--- src/rtl/uart_pkg.sv ---
// Shared UART constants: character-length encodings, baud divider limits and
// the default receive-idle timeout.
package uart_pkg;

  typedef enum logic [1:0] {
    BITS_5 = 2'b00,
    BITS_6 = 2'b01,
    BITS_7 = 2'b10,
    BITS_8 = 2'b11
  } cfg_bits_e;

  localparam int BAUD_LIMIT_115200 = 867;
  localparam int BAUD_LIMIT_19200  = 5207;
  localparam int BAUD_LIMIT_9600   = 10415;

  // Four characters of ten bits at 868 clocks per bit.
  localparam int TIMEOUT_CYC_DEF = 34720;

endpackage

--- src/rtl/uart_rx_fifo_sync_fifo.sv ---
// Generic first-word-fall-through circular FIFO with wrap-bit pointers.
// A write into a full FIFO is accepted only when a pop happens in the same cycle.
module sync_fifo #(
  parameter int DATA_WIDTH = 8,
  parameter int DEPTH      = 16
) (
  input  logic                     clk,
  input  logic                     rst,
  input  logic [DATA_WIDTH-1:0]    i_wr_data,
  input  logic                     i_wr_en,
  input  logic                     i_rd_en,
  output logic [DATA_WIDTH-1:0]    o_rd_data,
  output logic                     o_rd_valid,
  output logic [$clog2(DEPTH):0]   o_level,
  output logic                     o_full,
  output logic                     o_empty,
  output logic                     o_wr_accept,
  output logic                     o_rd_accept
);

  localparam int AW = $clog2(DEPTH);

  logic [DATA_WIDTH-1:0] r_mem [DEPTH];
  logic [AW:0]           r_wr_ptr;
  logic [AW:0]           r_rd_ptr;
  logic                  w_empty;
  logic                  w_full;
  logic                  w_rd_acc;
  logic                  w_wr_acc;

  assign w_empty  = (r_wr_ptr == r_rd_ptr);
  assign w_full   = (r_wr_ptr[AW-1:0] == r_rd_ptr[AW-1:0]) && (r_wr_ptr[AW] != r_rd_ptr[AW]);
  assign w_rd_acc = i_rd_en && !w_empty;
  assign w_wr_acc = i_wr_en && (!w_full || w_rd_acc);

  always_ff @(posedge clk or posedge rst) begin
    if (rst) begin
      r_wr_ptr <= '0;
      r_rd_ptr <= '0;
    end else begin
      if (w_wr_acc) r_wr_ptr <= r_wr_ptr + 1'b1;
      if (w_rd_acc) r_rd_ptr <= r_rd_ptr + 1'b1;
    end
  end

  // Storage carries no reset; stale words are hidden while the FIFO is empty.
  always_ff @(posedge clk) begin
    if (w_wr_acc) r_mem[r_wr_ptr[AW-1:0]] <= i_wr_data;
  end

  assign o_rd_data   = w_empty ? '0 : r_mem[r_rd_ptr[AW-1:0]];
  assign o_rd_valid  = !w_empty;
  assign o_level     = r_wr_ptr - r_rd_ptr;
  assign o_full      = w_full;
  assign o_empty     = w_empty;
  assign o_wr_accept = w_wr_acc;
  assign o_rd_accept = w_rd_acc;

endmodule

--- src/rtl/uart_rx_fifo.sv ---
// UART receive buffer: masks each received character to the configured length,
// queues it, and reports level, sticky overflow and idle timeout.
module uart_rx_fifo
  import uart_pkg::*;
#(
  parameter int DATA_WIDTH  = 8,
  parameter int DEPTH       = 16,
  parameter int TIMEOUT_CYC = TIMEOUT_CYC_DEF
) (
  input  logic                     clk,
  input  logic                     rst,
  input  logic [DATA_WIDTH-1:0]    i_wr_data,
  input  logic                     i_wr_en,
  input  logic [1:0]               i_cfg_bits,
  output logic [DATA_WIDTH-1:0]    o_rd_data,
  output logic                     o_rd_valid,
  input  logic                     i_rd_ready,
  input  logic                     i_clr_ovf,
  output logic [$clog2(DEPTH):0]   o_level,
  output logic                     o_full,
  output logic                     o_empty,
  output logic                     o_overflow,
  output logic                     o_timeout
);

  localparam int TW = $clog2(TIMEOUT_CYC + 1);
  localparam logic [TW-1:0] TO_MAX = TW'(TIMEOUT_CYC);

  logic [DATA_WIDTH-1:0] w_masked;
  logic                  w_wr_acc;
  logic                  w_rd_acc;
  logic                  w_empty;
  logic                  r_ovf;
  logic [TW-1:0]         r_to_cnt;

  // Clears every bit at or above the character length selected by cfg.
  function automatic logic [DATA_WIDTH-1:0] mask_char(input logic [DATA_WIDTH-1:0] d,
                                                      input cfg_bits_e cfg);
    logic [DATA_WIDTH-1:0] m;
    m = '0;
    for (int i = 0; i < DATA_WIDTH; i++) begin
      if (i < 5 + int'(cfg)) m[i] = d[i];
    end
    return m;
  endfunction

  assign w_masked = mask_char(i_wr_data, cfg_bits_e'(i_cfg_bits));

  sync_fifo #(
    .DATA_WIDTH (DATA_WIDTH),
    .DEPTH      (DEPTH)
  ) u_fifo (
    .clk         (clk),
    .rst         (rst),
    .i_wr_data   (w_masked),
    .i_wr_en     (i_wr_en),
    .i_rd_en     (i_rd_ready),
    .o_rd_data   (o_rd_data),
    .o_rd_valid  (o_rd_valid),
    .o_level     (o_level),
    .o_full      (o_full),
    .o_empty     (w_empty),
    .o_wr_accept (w_wr_acc),
    .o_rd_accept (w_rd_acc)
  );

  // A dropped character outranks a simultaneous clear.
  always_ff @(posedge clk or posedge rst) begin
    if (rst) begin
      r_ovf <= 1'b0;
    end else if (i_wr_en && !w_wr_acc) begin
      r_ovf <= 1'b1;
    end else if (i_clr_ovf) begin
      r_ovf <= 1'b0;
    end
  end

  // Dropped writes are not activity, so they leave the idle count running.
  always_ff @(posedge clk or posedge rst) begin
    if (rst) begin
      r_to_cnt <= '0;
    end else if (w_wr_acc || w_rd_acc || w_empty) begin
      r_to_cnt <= '0;
    end else if (r_to_cnt != TO_MAX) begin
      r_to_cnt <= r_to_cnt + 1'b1;
    end
  end

  assign o_empty    = w_empty;
  assign o_overflow = r_ovf;
  assign o_timeout  = (r_to_cnt == TO_MAX) && !w_empty;

endmodule

--- config.mk ---
export PLATFORM = asap7
export DESIGN_NAME = uart_rx_fifo
export DESIGN_NICKNAME = d
export VERILOG_FILES = /design/src/rtl/uart_pkg.sv /design/src/rtl/uart_rx_fifo_sync_fifo.sv /design/src/rtl/uart_rx_fifo.sv
export SDC_FILE = /design/constraint.sdc
export NUM_CORES = 1
export LEC_CHECK = 0
export ABC_AREA = 1
export ABC_CLOCK_PERIOD_IN_PS = 312
export BUFFER_PORTS_ARGS = -buffer_cell BUFx3_ASAP7_75t_R
export CAP_MARGIN = 20
export CORE_MARGIN = 1.2
export CORE_UTILIZATION = 57
export CORNER = TC
export CTS_CLUSTER_DIAMETER = 50
export DETAILED_ROUTE_END_ITERATION = 10
export GPL_TIMING_DRIVEN = 0
export PLACE_DENSITY = 0.78
export SLEW_MARGIN = 5
export SYNTH_ARGS = -nofsm -noshare
export SYNTH_HDL_FRONTEND = slang
export SYNTH_SLANG_ARGS = --single-unit
--- constraint.sdc ---
# times in ps, capacitances in fF
create_clock -name clk -period 312 [get_ports clk]
set_input_delay 31.2 -clock clk [delete_from_list [all_inputs] [get_ports clk]]
set_output_delay 31.2 -clock clk [all_outputs]
set_load 5 [all_outputs]
--- asap7_excerpts/config.mk ---
# Excerpt of asap7/config.mk
# A value set with ?= is a default, which the design's own settings replace.
export DONT_USE_CELLS          = *x1p*_ASAP7* *xp*_ASAP7*
export DONT_USE_CELLS          += SDF* ICG*
export PLACE_DENSITY ?= 0.60
export MIN_ROUTING_LAYER       ?= M2
export MIN_CLK_ROUTING_LAYER   ?= M4
export MAX_ROUTING_LAYER       ?= M7
--- asap7_excerpts/tech.lef ---
# Excerpt of asap7/lef/asap7_tech_1x_201209.lef
LAYER M1
  TYPE ROUTING ;
  DIRECTION VERTICAL ;
  PITCH 0.036 ;
  WIDTH 0.018 ;
END M1
LAYER M2
  TYPE ROUTING ;
  DIRECTION HORIZONTAL ;
  WIDTH 0.018 ;
  PITCH 0.045 0.036 ;
END M2
LAYER M3
  TYPE ROUTING ;
  DIRECTION VERTICAL ;
  PITCH 0.036 ;
  WIDTH 0.018 ;
END M3
LAYER M4
  TYPE ROUTING ;
  DIRECTION HORIZONTAL ;
  PITCH 0.048 ;
  WIDTH 0.024 ;
END M4
LAYER M5
  TYPE ROUTING ;
  DIRECTION VERTICAL ;
  PITCH 0.048 ;
  WIDTH 0.024 ;
END M5
LAYER M6
  TYPE ROUTING ;
  DIRECTION HORIZONTAL ;
  PITCH 0.064 ;
  WIDTH 0.032 ;
END M6
LAYER M7
  TYPE ROUTING ;
  DIRECTION VERTICAL ;
  PITCH 0.064 ;
  WIDTH 0.032 ;
  TYPE ROUTING ;
  DIRECTION VERTICAL ;
END M7
# Excerpt of asap7/lef/asap7sc7p5t_28_R_1x_220121a.lef
SITE asap7sc7p5t
  CLASS CORE ;
  SIZE 0.054 BY 0.270 ;
END asap7sc7p5t
--- asap7_excerpts/setRC.tcl ---
# Excerpt of asap7/setRC.tcl
# kohm/um and fF/um, for estimates until the routed wires are extracted.
set_layer_rc -layer M2 -resistance 4.62311E-02 -capacitance 1.84542E-01
set_layer_rc -layer M3 -resistance 3.63251E-02 -capacitance 1.53955E-01
set_layer_rc -layer M4 -resistance 2.03083E-02 -capacitance 1.89434E-01
set_layer_rc -layer M5 -resistance 1.93005E-02 -capacitance 1.71593E-01
set_layer_rc -layer M6 -resistance 1.18619E-02 -capacitance 1.76146E-01
set_layer_rc -layer M7 -resistance 1.25311E-02 -capacitance 1.47030E-01
set_wire_rc -signal -resistance 3.23151E-02 -capacitance 1.73323E-01
set_wire_rc -clock -resistance 5.13971E-02 -capacitance 1.44549E-01
--- asap7_excerpts/cells.lib ---
/* Excerpt of the cell library that the flow read, with its values unchanged. Cells: for some kinds
   of gate, the type with the most instances after synthesis (run 1). Some cells of the worst setup
   path after synthesis (run 1) are included. Delay tables are given for some arcs of that path.
   Where several tables fit an arc's edges, the slowest sets its delay; tables that set no delay on
   this path are left out. All files have the units and conditions of the first. Everything else is
   left out. */
/* asap7/lib/NLDM/asap7sc7p5t_AO_RVT_TT_nldm_211120.lib.gz */
library (asap7sc7p5t_AO_RVT_TT_nldm_211120) {
  delay_model : table_lookup;
  capacitive_load_unit (1,ff);
  leakage_power_unit : "1pW";
  time_unit : "1ps";
  voltage_unit : "1V";
  nom_temperature : 25;
  nom_voltage : 0.7;
  operating_conditions (PVT_0P7V_25C) {
    process : 1;
    temperature : 25;
    voltage : 0.7;
  }
  cell (AO21x1_ASAP7_75t_R) {
    area : 0.08748;
    leakage_power () {
      value : 121.333;
    }
    pin (Y) {
      direction : output;
      function : "(A1 * A2) + (B)";
    }
    pin (A1) {
      direction : input;
      capacitance : 0.556025;
    }
    pin (A2) {
      direction : input;
      capacitance : 0.57002;
    }
    pin (B) {
      direction : input;
      capacitance : 0.570737;
    }
  }
}
/* asap7/lib/NLDM/asap7sc7p5t_INVBUF_RVT_TT_nldm_220122.lib.gz */
library (asap7sc7p5t_INVBUF_RVT_TT_nldm_211120) {
  lu_table_template (delay_template_7x7_x1) {
    variable_1 : input_net_transition;
    variable_2 : total_output_net_capacitance;
  }
  cell (BUFx2_ASAP7_75t_R) {
    area : 0.0729;
    pin (Y) {
      direction : output;
      function : "A";
      timing () {
        related_pin : "A";
        timing_sense : positive_unate;
        timing_type : combinational;
        cell_rise (delay_template_7x7_x1) {
          index_1 ("5, 10, 20, 40, 80, 160, 320");
          index_2 ("1.44, 2.88, 5.76, 11.52, 23.04, 46.08, 92.16");
          values ( \
            "17.1391, 20.4947, 26.5415, 38.1179, 60.9729, 106.576, 197.685", \
            "18.9382, 22.2233, 28.3809, 39.8884, 62.7182, 108.327, 199.436", \
            "22.2077, 25.515, 31.5351, 43.0399, 65.9169, 111.526, 202.637", \
            "27.6291, 31.04, 37.1229, 48.6769, 71.4952, 117.088, 208.215", \
            "34.9755, 38.488, 44.615, 56.2311, 79.1033, 124.755, 215.846", \
            "44.65, 48.4698, 54.6971, 66.3408, 89.2373, 135.164, 226.117", \
            "56.8816, 61.3067, 67.9985, 79.7046, 102.412, 148.057, 239.265" \
          );
        }
      }
    }
    pin (A) {
      direction : input;
      capacitance : 0.534279;
    }
  }
  cell (INVx1_ASAP7_75t_R) {
    area : 0.04374;
    leakage_power () {
      value : 51.1588;
    }
    pin (Y) {
      direction : output;
      function : "!A";
    }
    pin (A) {
      direction : input;
      capacitance : 0.619928;
    }
  }
}
/* asap7/lib/NLDM/asap7sc7p5t_OA_RVT_TT_nldm_211120.lib.gz */
library (asap7sc7p5t_OA_RVT_TT_nldm_211120) {
  cell (OAI21x1_ASAP7_75t_R) {
    area : 0.11664;
    leakage_power () {
      value : 140.085;
    }
    pin (Y) {
      direction : output;
      function : "(!A1 * !A2) + (!B)";
    }
    pin (A1) {
      direction : input;
      capacitance : 1.1124;
    }
    pin (A2) {
      direction : input;
      capacitance : 0.952497;
    }
    pin (B) {
      direction : input;
      capacitance : 1.25069;
    }
  }
}
/* asap7/lib/NLDM/asap7sc7p5t_SEQ_RVT_TT_nldm_220123.lib */
library (asap7sc7p5t_SEQ_RVT_TT_nldm_220123) {
  lu_table_template (delay_template_7x7) {
    variable_1 : input_net_transition;
    variable_2 : total_output_net_capacitance;
  }
  cell (DFFASRHQNx1_ASAP7_75t_R) {
    area : 0.37908;
    pin (QN) {
      direction : output;
      function : "IQN";
      timing () {
        related_pin : "CLK";
        timing_sense : non_unate;
        timing_type : rising_edge;
        cell_rise (delay_template_7x7) {
          index_1 ("5, 10, 20, 40, 80, 160, 320");
          index_2 ("0.72, 1.44, 2.88, 5.76, 11.52, 23.04, 46.08");
          values ( \
            "51.286, 56.4726, 65.0016, 79.1087, 103.387, 149.391, 240.437", \
            "53.0107, 58.1956, 66.7304, 80.8384, 105.117, 151.12, 242.151", \
            "56.3661, 61.5683, 70.0939, 84.197, 108.496, 154.343, 245.679", \
            "61.9452, 67.1315, 75.668, 89.7751, 114.05, 160.054, 251.087", \
            "69.8395, 75.034, 83.5705, 97.6775, 121.97, 167.944, 259.157", \
            "80.5917, 85.7686, 94.3048, 108.414, 132.658, 178.637, 269.669", \
            "94.6007, 99.7828, 108.309, 122.414, 146.703, 192.672, 283.54" \
          );
        }
      }
    }
    pin (CLK) {
      direction : input;
      capacitance : 0.462899;
    }
    pin (D) {
      direction : input;
      capacitance : 0.561679;
    }
    pin (RESETN) {
      direction : input;
      capacitance : 0.73979;
    }
    pin (SETN) {
      direction : input;
      capacitance : 1.07945;
    }
    ff (IQN,IQNN) {
      clear : "!SETN";
      clocked_on : "CLK";
      next_state : "!D";
      preset : "!RESETN";
    }
  }
  cell (DFFHQNx1_ASAP7_75t_R) {
    area : 0.2916;
    leakage_power () {
      value : 229.737;
    }
    pin (QN) {
      direction : output;
      function : "IQN";
    }
    pin (CLK) {
      direction : input;
      capacitance : 0.474736;
    }
    pin (D) {
      direction : input;
      capacitance : 0.558822;
    }
    ff (IQN,IQNN) {
      clocked_on : "CLK";
      next_state : "!D";
    }
  }
}
/* asap7/lib/NLDM/asap7sc7p5t_SIMPLE_RVT_TT_nldm_211120.lib.gz */
library (asap7sc7p5t_SIMPLE_RVT_TT_nldm_211120) {
  lu_table_template (delay_template_7x7_x1) {
    variable_1 : input_net_transition;
    variable_2 : total_output_net_capacitance;
  }
  cell (FAx1_ASAP7_75t_R) {
    area : 0.20412;
    pin (CON) {
      direction : output;
      function : "(!A * !B) + (!A * !CI) + (!B * !CI)";
      timing () {
        related_pin : "CI";
        timing_sense : negative_unate;
        timing_type : combinational;
        when : "(!A * B)";
        cell_rise (delay_template_7x7_x1) {
          index_1 ("5, 10, 20, 40, 80, 160, 320");
          index_2 ("0.72, 1.44, 2.88, 5.76, 11.52, 23.04, 46.08");
          values ( \
            "18.5292, 24.3588, 35.7799, 58.4032, 103.493, 193.529, 373.62", \
            "20.0723, 25.8776, 37.3081, 60.1437, 105.255, 195.299, 375.353", \
            "23.0903, 28.9828, 40.3977, 63.193, 108.287, 198.24, 378.392", \
            "29.4827, 35.5839, 47.0042, 69.6555, 114.823, 204.723, 384.704", \
            "38.4409, 46.6601, 60.2238, 83.0802, 127.573, 217.715, 398.184", \
            "50.8361, 61.5532, 79.7082, 108.747, 155.583, 244.996, 424.536", \
            "67.4513, 81.5754, 105.874, 144.815, 205.82, 300.854, 479.231" \
          );
        }
      }
    }
    pin (SN) {
      direction : output;
      function : "(A * B * !CI) + (A * !B * CI) + (!A * B * CI) + (!A * !B * !CI)";
    }
    pin (A) {
      direction : input;
      capacitance : 1.82696;
    }
    pin (B) {
      direction : input;
      capacitance : 1.99671;
    }
    pin (CI) {
      direction : input;
      capacitance : 1.49446;
    }
  }
  cell (NAND2x1_ASAP7_75t_R) {
    area : 0.08748;
    leakage_power () {
      value : 91.2355;
    }
    pin (Y) {
      direction : output;
      function : "(!A) + (!B)";
    }
    pin (A) {
      direction : input;
      capacitance : 0.990183;
    }
    pin (B) {
      direction : input;
      capacitance : 0.990331;
    }
  }
}
=== Use of the excerpt's cells after synthesis (run 1) ===
{| class="wikitable"
|+ Cells by type
! cell type !! count !! area of all instances (µm²)
|-
| AO21x1 || 180 || 15.746
|-
| INVx1 || 147 || 6.430
|-
| NAND2x1 || 134 || 11.722
|-
| OAI21x1 || 132 || 15.396
|-
| DFFHQNx1 || 128 || 37.325
|-
| BUFx2 || 56 || 4.082
|-
| DFFASRHQNx1 || 27 || 10.235
|-
| FAx1 || 3 || 0.612
|-
| types not in the excerpt (24) || 269 || 36.508
|-
| all cells || 1076 || 138.058
|}

=== Cell delays on the worst setup path before layout (run 1) ===
No wires, ideal clock.

* Path type: register to output
* Launch clock arrival: 0.0 ps

{| class="wikitable"
|+ Arcs
! cell type !! arc !! transitions !! input slew (ps) !! fanout !! output load (fF) !! cell delay (ps)
|-
| DFFASRHQNx1 || CLK to QN || rise to rise || 0.0 || 1 || 0.63 || 48.9
|-
| BUFx3 || A to Y || rise to rise || 18.2 || 6 || 4.70 || 24.8
|-
| BUFx2 || A to Y || rise to rise || 18.1 || 10 || 5.95 || 31.3
|-
| BUFx2 || A to Y || rise to rise || 29.8 || 10 || 6.08 || 34.9
|-
| NOR2x1 || A to Y || rise to fall || 30.5 || 1 || 1.49 || 19.6
|-
| FAx1 || CI to CON || fall to rise || 20.3 || 1 || 0.62 || 22.4
|-
| INVx1 || A to Y || rise to fall || 36.7 || 1 || 1.49 || 17.3
|-
| FAx1 || CI to SN || fall to fall || 18.9 || 1 || 5.00 || 121.5
|}

* Arrival time: 320.7 ps
* Required time: 280.8 ps
* Path slack: -39.9 ps

==> summary.md, run 1 <==
| Metric | Value |
|---|---|
| Status | finished with violations |
| Violated checks | negative hold slack, negative setup slack |
| Critical-path cell list | BUFx6f > BUFx12f > BUFx12f > NOR2x2 > FAx1 > INVx1 > FAx1 > FAx1 > XNOR2x2 > BUFx6f |
| P_leak | 0.139 µW |
| Final wirelength | 3280 µm |
| Slowest CP cell | DFFASRHQNx1 |
| Max Clk Rate | 2.40 GHz |
| Cells after Synth | 1,076 |
| Post-layout nets | between 1,000 and 1,500 |
| Final cycle utilization of the critical path | 133% |
| Number of global-route vias before repair | 8,892 |
| Core area | 239 µm² |
| Int Pwr | 2370 µW |
| Startpoint types | flop |
| Rows | 57 |
| Sequential share of the synthesized area | roughly a third |
| PwrDens | about 26,000 nW/µm² |
| Hold/Removal Path Class | primary input to asynchronous set/reset pin |
| VDD IR-drop max | 15,700 µV |
| # Max-Cap Violations | 0 |
| YS warnings | 1 |
| # IOs | 33 |
| Total CTS buffers | 17 |
| Power share of the combinational group | between 50% and 60% |
| First-pass GRT wire length | 4910 µm |
| Net Sw Frac | 44.0% |
| Grt ovf | 0 |
| Top delay family on crit path | buffers and inverters |
| Reg2reg start | u_fifo.r_rd_ptr[0]$_DFFE_PP0P_ |
| Synth Register Bits | 155 |
| Worst-path fanout max | 2 |
| Place WS | -44.3 ps |
| Worst EP required | 281 ps |
| CTS clk-pin slew, worst paths | approximately 20 ps |
| Synthesized area | ~140 µm² |
| Crit path time final | 416 ps |
| CP Class | flop to primary output |
| Reg2reg end | u_fifo.r_mem[12][3]$_DFFE_PP_ |
| WHS | -3.21 ps |
| CP max stage delay | 62 ps |
| TritonCTS clock tree | built |
| Skew final | 7.33 ps |
| Antenna viol nets, final | 0 |
| Pin count of the biggest net entering global routing | 28 |
| Area growth, synth to finish | 18.9% |
| Final setup violation count | between 150 and 200 |
| # H-tree levels | 4 |
| Via density | between 7 and 8 |
| Slew margin rel. | 29.4% |
| Ant. Diodes | 0 |
| Worst-Skew Late Latency | just under 90 ps |
| Endpoints failing hold | 11 |
| Total Power | 4230 µW |
| WL/cell | 2.40 µm |
| First drt pass iteration count | 4 |
| Final Worst Setup Slack | -104 ps |
| Setup_tns | -10,168 ps |
| Die area | 323 µm² |
| Residual DRC | 0 |
| Core Util, Final | between 60% and 70% |
| Vias | 9,934 |
| Tot GR Track Use | 12.3% |
| Die span in x | between 15 and 20 µm |
| Clk pwr share | 13.6% |
| Starting density of the core | 57.9% |
| Worst Tran Pin Value | roughly 230 ps |
| Most used cell, CP | FAx1 |
| Die Ht | 18.0 µm |
| Most frequent cells in the layout | AO21x1 (180), INVx1 (143), OAI21x1 (132) |
| Synth cell types | 32 |
| Share of cells above drive strength 1 | between 20% and 30% |
| Drt initial violations | 277 |
| Net Switching | 1860 µW |
| Root Driver | BUFx4 |
| Commonest non-fill, non-tap cell in the layout | AO21x1 |
| Bufs and invs on worst path | 5 |
| Gpl congestion | 0.595 |
| Reg2Reg Depth | 15 |
| Sinks on Clock Net | 155 |
| Post-Syn Area per Cell | 0.128 µm² |
| RSZ-0062 raised after global routing | true |
| PortBufs | 27 |
| Post-DP HPWL | 2170 µm |
| Maximum root-to-sink buffer count | 2 |
| Kind of end point of the critical path | primary output |
| R2R setup slack | -69 ps |
| Final slew viol count | 0 |
| Crit path DAT | 385 ps |
| Sequential power share | between 20% and 30% |
==> layout make-up <==
cell class,instances,area [µm²]
Multi-Input combinational cell,681,76.6
Fill cell,1133,74.4
Sequential cell,155,47.6
Timing Repair Buffer,114,12.5
Buffer,91,10.1
Inverter,148,6.62
Clock buffer,20,4.21
Tap cell,114,3.32
Clock inverter,12,1.87
Tie cell,27,1.18
Timing Repair inverter,1,0.0875
==> state kept, by name, summed over array words and instances, names as in the netlist <==
signal,count
u_fifo.r_mem,128
u_fifo.r_rd_ptr,5
u_fifo.r_wr_ptr,5
o_overflow,1
r_to_cnt,16
==> metal layers <==
layer	up-vias	routed length [µm]	global-route usage, %
M1	3752	-	-
M2	5483	1190	30.2
M3	649	1640	25.1
M4	50	404	2.43
M5	0	44	1.95
M6	0	0	0
M7	-	0	0
==> through the flow <==
step	std cells	cell area, µm²
6_report	1363	164
3_5_place_dp	1243	145
5_1_grt	1363	164
2_1_floorplan	1102	140
3_3_place_gp	1243	145
4_1_cts	1355	163
==> synth_stat cells <==
master	count	area, µm²
AO21x1	180	15.7
TIEHIx1	1	0.0437
AOI21x1	13	1.52
NOR2x2	6	0.875
BUFx3	20	1.75
OR4x1	1	0.102
XNOR2x1	4	0.700
BUFx12f	1	0.262
NAND2x1	134	11.7
FAx1	3	0.612
NOR3x1	1	0.160
NOR3x2	1	0.292
NAND2x2	15	2.19
AND2x2	10	0.875
INVx2	1	0.0583
DFFASRHQNx1	27	10.2
NOR2x1	23	2.01
OAI21x1	132	15.4
XNOR2x2	6	0.962
BUFx4f	2	0.233
OR3x1	3	0.262
AND3x1	12	1.05
OA21x2	1	0.102
OR2x2	3	0.262
BUFx6f	12	1.75
INVx1	147	6.43
AND4x1	4	0.408
AO32x1	1	0.117
XOR2x2	12	1.92
BUFx2	56	4.08
DFFHQNx1	128	37.3
NAND3x1	116	18.6
==> worst max path at each step <==
stage	from	end	cells after the start
floorplan	u_fifo.r_rd_ptr[0]$_DFFE_PP0P_	o_level[2]	7
global placement	u_fifo.r_rd_ptr[2]$_DFFE_PP0P_	o_level[4]	7
detailed placement	u_fifo.r_rd_ptr[1]$_DFFE_PP0P_	o_level[4]	9
CTS	u_fifo.r_rd_ptr[0]$_DFFE_PP0P_	o_level[4]	10
global route	u_fifo.r_rd_ptr[0]$_DFFE_PP0P_	o_level[3]	10
finish	u_fifo.r_rd_ptr[0]$_DFFE_PP0P_	o_level[4]	10
==> kinds of logic after synthesis <==
group           after synthesis  synth area share, %
xor+xnor                     22                 2.60
compound gates              327                 23.8
other cells                   1               0.0317
fa+ha+maj                     3                0.444
buf+inv                     239                 10.6
flops                       155                 34.4
simple gates                329                 28.1
==> what timing repair did <==
item,4_1_cts,5_1_grt
pin swaps,35,14
resized for setup,130,15
endpoints found under the setup margin,146,171
setup buffers,49,7
hold buffers,11,0
hold endpoints to repair,35,0
gates cloned,20,1
==> power by group through the flow <==
| stage | Sequential (µW) | Combinational, µW | Clock, µW |
|---|---|---|---|
| 6_report | 1160 | 2500 | 574 |
| 3_3_place_gp | 1180 | 2160 | 0 |
| 5_1_grt | 1170 | 2580 | 591 |
| 3_5_place_dp | 1180 | 2180 | 0 |
| 4_1_cts | 1160 | 2440 | 571 |
| 2_1_floorplan | 1150 | 1830 | 0 |
(Power assumes the default switching activity.)
==> run 2, diff against run 1 <==
Settings changed: ABC_CLOCK_PERIOD_IN_PS 312 to unset, CORE_UTILIZATION 57 to 50, PLACE_DENSITY 0.78 to 0.7.
==> run 2 against run 1 <==
Net effect:
- the flow finishes with violations (negative setup slack)
- highest routed layer is now M6
- clock power increased by 11%
- non-clock buffer count down 5
- cell area up 2.1%
- count of clock-buffer cells in the layout up 3
- wire length increased by 2.3%
- die area rose by 12%
- worst hold slack improved by 11 ps
- largest cell class unchanged
- sequential cell count is the same
- combinational power is 2% higher
- critical path type unchanged
- sequential share of layout area shrank 0.60 points
==> summary.md, run 2 (synthesis results as in run 1) <==
| Metric | Value |
|---|---|
| Gpl congestion | 0.598 (+0.61%) |
| Sinks on Clock Net | 155 (unchanged) |
| Number of global-route vias before repair | 8,464 (-4.8%) |
| CP max stage delay | 60 ps (-2 ps) |
| Setup_tns | -10,421 ps (-253 ps) |
| WL/cell | 2.46 µm (+2.2%) |
| Grt ovf | 0 (unchanged) |
| WL M4 | 324 µm (-20%) |
| CTS clk-pin slew, worst paths | 17 ps (-3 ps) |
| Die area | 362 µm² (+12%) |
| Area after DPL | 146 µm² (+0.12%) |
| Worst-Skew Late Latency | 86 ps (about the same) |
| Residual DRC | 0 (unchanged) |
| Final setup violation count | 170 (unchanged) |
| Post-DP HPWL | 2220 µm (+2.0%) |
| Crit path DAT | 382 ps (-3 ps) |
| Slew margin rel. | 27.2% (-2.3 points) |
| Crit path time final | 413 ps (-3.39 ps) |
| VDD IR-drop max | 18,700 µV (+19%) |
| Skew final | 5.76 ps (-1.58 ps) |
| TritonCTS clock tree | built |
| Worst Tran Pin Value | 233 ps (+7.24 ps) |
| First drt pass iteration count | 4 (unchanged) |
| # H-tree levels | 4 (unchanged) |
| M3 Wirelength | 1650 µm (+0.85%) |
| Antenna viol nets, final | 0 (unchanged) |
| Max Clk Rate | 2.42 GHz (+0.82%) |
| Die Ht | 19.0 µm (+5.9%) |
| Total CTS buffers | 17 (unchanged) |
| Slowest CP cell | DFFASRHQNx1 |
| Most used cell, CP | AO21x1 |
| Starting density of the core | 51.6% (-6.3 points) |
| Root Driver | BUFx4 |
| Startpoint types | flop |
| Area growth, synth to finish | 21.4% |
| PwrDens | 25,900 nW/µm² (+0.31%) |
| # IOs | 33 (unchanged) |
| First-pass GRT wire length | 4930 µm (+0.45%) |
| P_leak | 0.145 µW (+3.9%) |
| Most frequent cells in the layout | AO21x1 (180), INVx1 (144), OAI21x1 (132) |
| Share of cells above drive strength 1 | 25.2% (+0.58 points) |
| Via density | 7.25 (-0.52%) |
| Die span in x | 19.0 µm (+5.9%) |
| Post-layout nets | 1,249 (-0.40%) |
| Status | finished with violations |
| CP Class | flop to primary output |
| Core area | 268 µm² (+12%) |
| Worst-path fanout max | 8 (+6) |
| # Max-Cap Violations | 0 (unchanged) |
| Critical-path cell list | BUFx6f > BUFx6f > INVx4 > BUFx6f > BUFx12f > AO21x1 > AO21x1 > AO21x1 > AO21x1 > AOI21x1 > BUFx3 |
| Final wirelength | 3350 µm (+2.3%) |
| Drt initial violations | 229 (-17%) |
| Design Area, Final | 168 µm² (+2.1%) |
| Kind of end point of the critical path | primary output |
| Final Worst Setup Slack | -101 ps (+3.39 ps) |
| Final slew viol count | 0 (unchanged) |
| Ant. Diodes | 0 (unchanged) |
| Pin count of the biggest net entering global routing | 28 (unchanged) |
| Max reg flops | 128 (unchanged) |
| RSZ-0062 raised after global routing | true |
| Violated checks | negative setup slack |
| Maximum root-to-sink buffer count | 2 (unchanged) |
| PortBufs | 27 (unchanged) |
| Final cycle utilization of the critical path | 132% (-1.1 points) |
| WL M2 | 1330 µm (+12%) |
| Endpoints failing hold | 0 (-11) |
| Worst EP required | 281 ps (about the same) |
| Vias | 9,890 (-0.44%) |
| Rows | 60 (+5.3%) |
| Tot GR Track Use | 11.1% (-1.2 points) |
| R2R setup slack | -72 ps (-3 ps) |
| Commonest non-fill, non-tap cell in the layout | AO21x1 |
| Hold/Removal Path Class | primary input to flop |
[run 2: cell count changes in the layout (fill, tap and decap cells not counted), sizes merged]
| cell | before | now |
|---|---|---|
| INV | 158 | 154 |
| CKINVDC | 3 | 4 |
| BUF | 225 | 223 |
[run 2: layout make-up]
type	instances	area [µm²]
plain buffers	91	10.6
clock buffers	23	5.21
clock inverters	9	1.81
fillers	1355	100
inverters	148	6.65
multi-input cells	681	78.0
flip-flops and latches	155	47.6
well taps	120	3.50
tie cells	27	1.18
repair buffers	109	12.9
repair inverters	1	0.0875
[run 2: final timing paths]
path	end	cells after the start	from
max in group asynchronous	r_to_cnt[6]$_DFFE_PP0P_	3	rst
min in group asynchronous	o_overflow$_DFFE_PP0P_	3	rst
setup / recovery	o_rd_data[1]	11	u_fifo.r_rd_ptr[0]$_DFFE_PP0P_
hold reg to reg	u_fifo.r_mem[7][2]$_DFFE_PP_	1	u_fifo.r_mem[7][2]$_DFFE_PP_
hold / removal	o_overflow$_DFFE_PP0P_	4	i_wr_en
setup reg to reg	u_fifo.r_mem[4][6]$_DFFE_PP_	16	u_fifo.r_rd_ptr[0]$_DFFE_PP0P_
[run 2: metrics by stage]
step	utilization, %	setup WS [ps]	total power, µW	std cells	hold WS [ps]
2_1_floorplan	-	-15.4	2980	1102	41.8
3_3_place_gp	54.4	-48.5	3340	1249	50.7
3_5_place_dp	54.4	-50.0	3360	1249	51.0
4_1_cts	61.8	-110	4280	1357	4.20
5_1_grt	62.6	-116	4460	1364	4.57
6_report	62.6	-101	4340	1364	7.44
[run 2: report_power, final]
part           internal [µW]  switching, µW
clock network            371            265
registers               1010            153
logic                   1080           1460
total                   2450           1880
[run 2: repair_timing]
action                     4_1_cts  5_1_grt
setup endpoints to repair      152      171
cloned                          19        1
pin swaps                       39       21
hold buffers                    12        0
gates resized for setup        140       25
setup buffers                   45        6
hold endpoints to repair        37        0
[run 2: critical path, delay by kind of cell (launching register included)]
| family | cells | cell delay [ps] |
|---|---|---|
| buffers and inverters | 6 | 119 |
| AOI/OAI and AO/OA | 5 | 109 |
| DFF | 1 | 60 |
[run 2: per-layer routing]
metal	GRT usage (%)	vias up	share of wire, %
M7	0	-	0
M6	0	0	0.089
M5	1.72	2	1.1
M4	2.24	30	9.7
M3	22.0	566	49
M2	28.3	5560	40
M1	-	3732	-
==> run 3, diff against run 2 <==
--- a/config.mk
+++ b/config.mk
@@ -20,2 +20,4 @@
 export SYNTH_HDL_FRONTEND = slang
+export SYNTH_HIERARCHICAL = 1
+export SYNTH_MINIMUM_KEEP_SIZE = 0
 export SYNTH_SLANG_ARGS = --single-unit
--- a/constraint.sdc
+++ b/constraint.sdc
@@ -4,2 +4,2 @@
 set_output_delay 31.2 -clock clk [all_outputs]
-set_load 5 [all_outputs]
+set_load 10 [all_outputs]
==> run 3 against run 2 <==
Net effect:
- the flow still finishes with violations (negative setup slack)
- critical path depth down 2
- die area up 9.5%
- global-route usage down 0.23 points
- synthesized area up 11%
- wire length up 3.5%
- power up 0.62%
==> summary.md, run 3 <==
| Metric | Value |
|---|---|
| Status | finished with violations |
| Violated checks | negative setup slack |
| PortBufs | 27 (unchanged) |
| Design Area, Final | 184 µm² (+9.9%) |
| Vias | 10,212 (+3.3%) |
| Largest cells by area after synthesis | DFFHQNx1 (24%), OAI21x1 (12%), NAND3x1 (9.4%), AO21x1 (7.8%), NAND3x2 (7.6%) |
| Starting density of the core | 50.8% (-0.78 points) |
| Via density | 7.14 (-1.6%) |
| Area after DPL | 161 µm² (+11%) |
| Area growth, synth to finish | 20.3% |
| Worst Tran Pin Value | 148 ps (-85.2 ps) |
| Synth Register Bits | 155 (unchanged) |
| Endpoints failing hold | 0 (unchanged) |
| Sequential Area | 47.6 µm² (unchanged) |
| Worst-path fanout max | 10 (+2) |
| Sinks on Clock Net | 155 (unchanged) |
| Die Ht | 19.9 µm (+4.6%) |
| Ant. Diodes | 0 (unchanged) |
| Residual DRC | 0 (unchanged) |
| Commonest cells post-synth | INVx1 (177), OAI21x1 (153), AO21x1 (136), DFFHQNx1 (128), NAND2x1 (113) |
| P_leak | 0.152 µW (+4.7%) |
| WL M2 | 1410 µm (+5.5%) |
| Crit path time final | 391 ps (-21.6 ps) |
| Synth cell types | 38 (+19%) |
| # Max-Cap Violations | 0 (unchanged) |
| Fill cell count | 1,468 (+8.3%) |
| WHS | 8.04 ps (+0.599 ps) |
| Share of cells above drive strength 1 | 29.8% (+4.6 points) |
| Drt initial violations | 149 (-35%) |
| Synth Flop Type | DFFHQNx1 |
| VDD IR-drop max | 8030 µV (-57%) |
| Final setup violation count | 161 (-5.3%) |
| CP Class | flop to primary output |
| PwrDens | 23,700 nW/µm² (-8.5%) |
| First drt pass iteration count | 4 (unchanged) |
| Pin count of the biggest net entering global routing | 18 (-36%) |
| Most frequent cell after synthesis | INVx1 |
| Synth top area share | 24.4% (-2.7 points) |
| Number of global-route vias before repair | 9,223 (+9.0%) |
| First-pass GRT wire length | 5250 µm (+6.6%) |
| Cells after Synth | 1,152 (+7.1%) |
| Tot GR Track Use | 10.9% (-0.23 points) |
| Slew margin rel. | 53.8% (+27 points) |
| RSZ-0062 raised after global routing | true |
| Setup_tns | -3761 ps (+6660 ps) |
| WL M4 | 324 µm (unchanged) |
| Post-layout nets | 1,307 (+4.6%) |
| Most frequent cells in the layout | INVx1 (161), OAI21x1 (153), AO21x1 (136) |
| Max reg flops | 128 (unchanged) |
| Rows | 64 (+6.7%) |
| Sequential share of the synthesized area | 31.1% (-3.4 points) |
| Grt ovf | 0 (unchanged) |
| Final slew viol count | 0 (unchanged) |
| # H-tree levels | 4 (unchanged) |
| TritonCTS clock tree | built |
| Commonest non-fill, non-tap cell in the layout | INVx1 |
| Area leader, netlist | DFFHQNx1 |
| CTS clk-pin slew, worst paths | 16 ps (about the same) |
| Root Driver | BUFx4 |
| Max Clk Rate | 2.55 GHz (+5.5%) |
| Total Power | 4360 µW (+0.62%) |
| Core area | 301 µm² (+13%) |
| Post-DP HPWL | 2440 µm (+9.9%) |
| Die span in x | 19.9 µm (+4.6%) |
| Die area | 396 µm² (+9.5%) |
| YS warnings | 33 (+32) |
| Crit path DAT | 360 ps (-22 ps) |
| WL/cell | 2.43 µm (-1.3%) |
| Kind of end point of the critical path | primary output |
| Post-Syn Area per Cell | 0.133 µm² (+3.6%) |
| Final wirelength | 3470 µm (+3.5%) |
| Total CTS buffers | 17 (unchanged) |
| M3 Wirelength | 1700 µm (+3.0%) |
| Highest routed layer | M5 |
| Dpl cells | 1,332 (+6.6%) |
| Maximum root-to-sink buffer count | 2 (unchanged) |
| Worst-Skew Late Latency | 85 ps (about the same) |
| Synthesized area | 153 µm² (+11%) |
| Non-Filler Instances | 1,431 (+4.9%) |
| Hold/Removal Path Class | primary input to flop |
| Final Worst Setup Slack | -79.5 ps (+21.6 ps) |
| # IOs | 33 (unchanged) |
| Worst EP required | 281 ps (about the same) |
| Final cycle utilization of the critical path | 125% (-6.9 points) |
| Async S/R FF share, synth | 17.4% (unchanged) |
| Area of the multi-input gates | 92.8 µm² (+19%) |
| Antenna viol nets, final | 0 (unchanged) |
| Gpl congestion | 0.578 (-3.4%) |
| Startpoint types | flop |
| Skew final | 5.20 ps (-0.557 ps) |
[run 3: cell types whose count changed in the layout (fill, tap and decap cells not counted), moves of 13 or more]
cell / change
BUFx6f: -16
NAND2x1: -13
NAND2x2: +21
NAND3x2: +55
NAND3x1: -41
AO21x1: -44
INVx1: +17
OAI21x1: +21
AOI21x1: +37
INVx2: +14
BUFx12f: +18
[run 3: routing by layer]
metal / global-route usage, % / vias up
M7: 0 / -
M6: 0 / 0
M5: 1.69 / 0
M4: 2.39 / 35
M3: 21.9 / 535
M2: 26.8 / 5753
M1: - / 3889
[run 3: where the power goes]
group	internal [µW]	total [µW]	switching, µW
clock network	378	616	237
logic	1050	2580	1530
registers	1010	1160	155
total	2440	4360	1920
[run 3: path summary, 6_finish.rpt]
check	start	endpoint	slack, ps	cells past startpoint
max in group asynchronous	rst	r_to_cnt[13]$_DFFE_PP0P_	244	5
setup / recovery	u_fifo/r_rd_ptr[0]$_DFFE_PP0P_	o_rd_data[1]	-79	9
hold reg to reg	o_overflow$_DFFE_PP0P_	o_overflow$_DFFE_PP0P_	58	1
hold / removal	i_wr_data[0]	u_fifo/r_mem[6][0]$_DFFE_PP_	8	4
min in group asynchronous	rst	u_fifo/r_wr_ptr[4]$_DFFE_PP0P_	21	6
setup reg to reg	u_fifo/r_rd_ptr[1]$_DFFE_PP0P_	r_to_cnt[0]$_DFFE_PP0P_	-48	13
[run 3: final cells by class]
cell class / count / share of cell area [%]
inverter: 182 / 4.58
buffer: 85 / 5.48
tie: 27 / 0.641
tap: 128 / 2.03
clock buffer: 27 / 3.03
clock inverter: 5 / 0.230
multi-input combinational: 725 / 50.4
timing repair buffer: 97 / 7.77
sequential: 155 / 25.8
[run 3: per-stage QoR]
stage / worst slack (ps) / util (%)
2_1_floorplan: -67.7 / -
3_3_place_gp: -54.9 / 53.4
3_5_place_dp: -55.5 / 53.4
4_1_cts: -81.6 / 59.7
5_1_grt: -91.1 / 61.1
6_report: -79.5 / 61.1
[run 3: cell families after synthesis]
kind of cell	after synthesis	share of synthesized area [%]
adders and majority gates	2	0.267
AOI/OAI and AO/OA	348	23.9
and+or+nand+nor	360	32.5
xor gates and xnor gates	15	1.59
other	2	0.0571
DFF	155	31.1
buffers and inverters	270	10.6
[run 3: what timing repair did]
action | CTS | global route
endpoints found under the hold margin | 60 | 1
setup endpoints to repair | 152 | 166
setup buffers | 31 | 19
gates resized for setup | 151 | 71
hold buffers | 18 | 1
pin swaps | 16 | 38
gates cloned | 14 | 0
[run 3: critical path, stage by stage (launching register included)]
cell and delay [ps]:
DFFASRHQNx1 59, BUFx6f 25, INVx3 20, BUFx6f 28, AO21x1 23, AO21x1 26, AOI21x1 18, OAI21x1 17
AOI21x1 22, BUFx6f 27
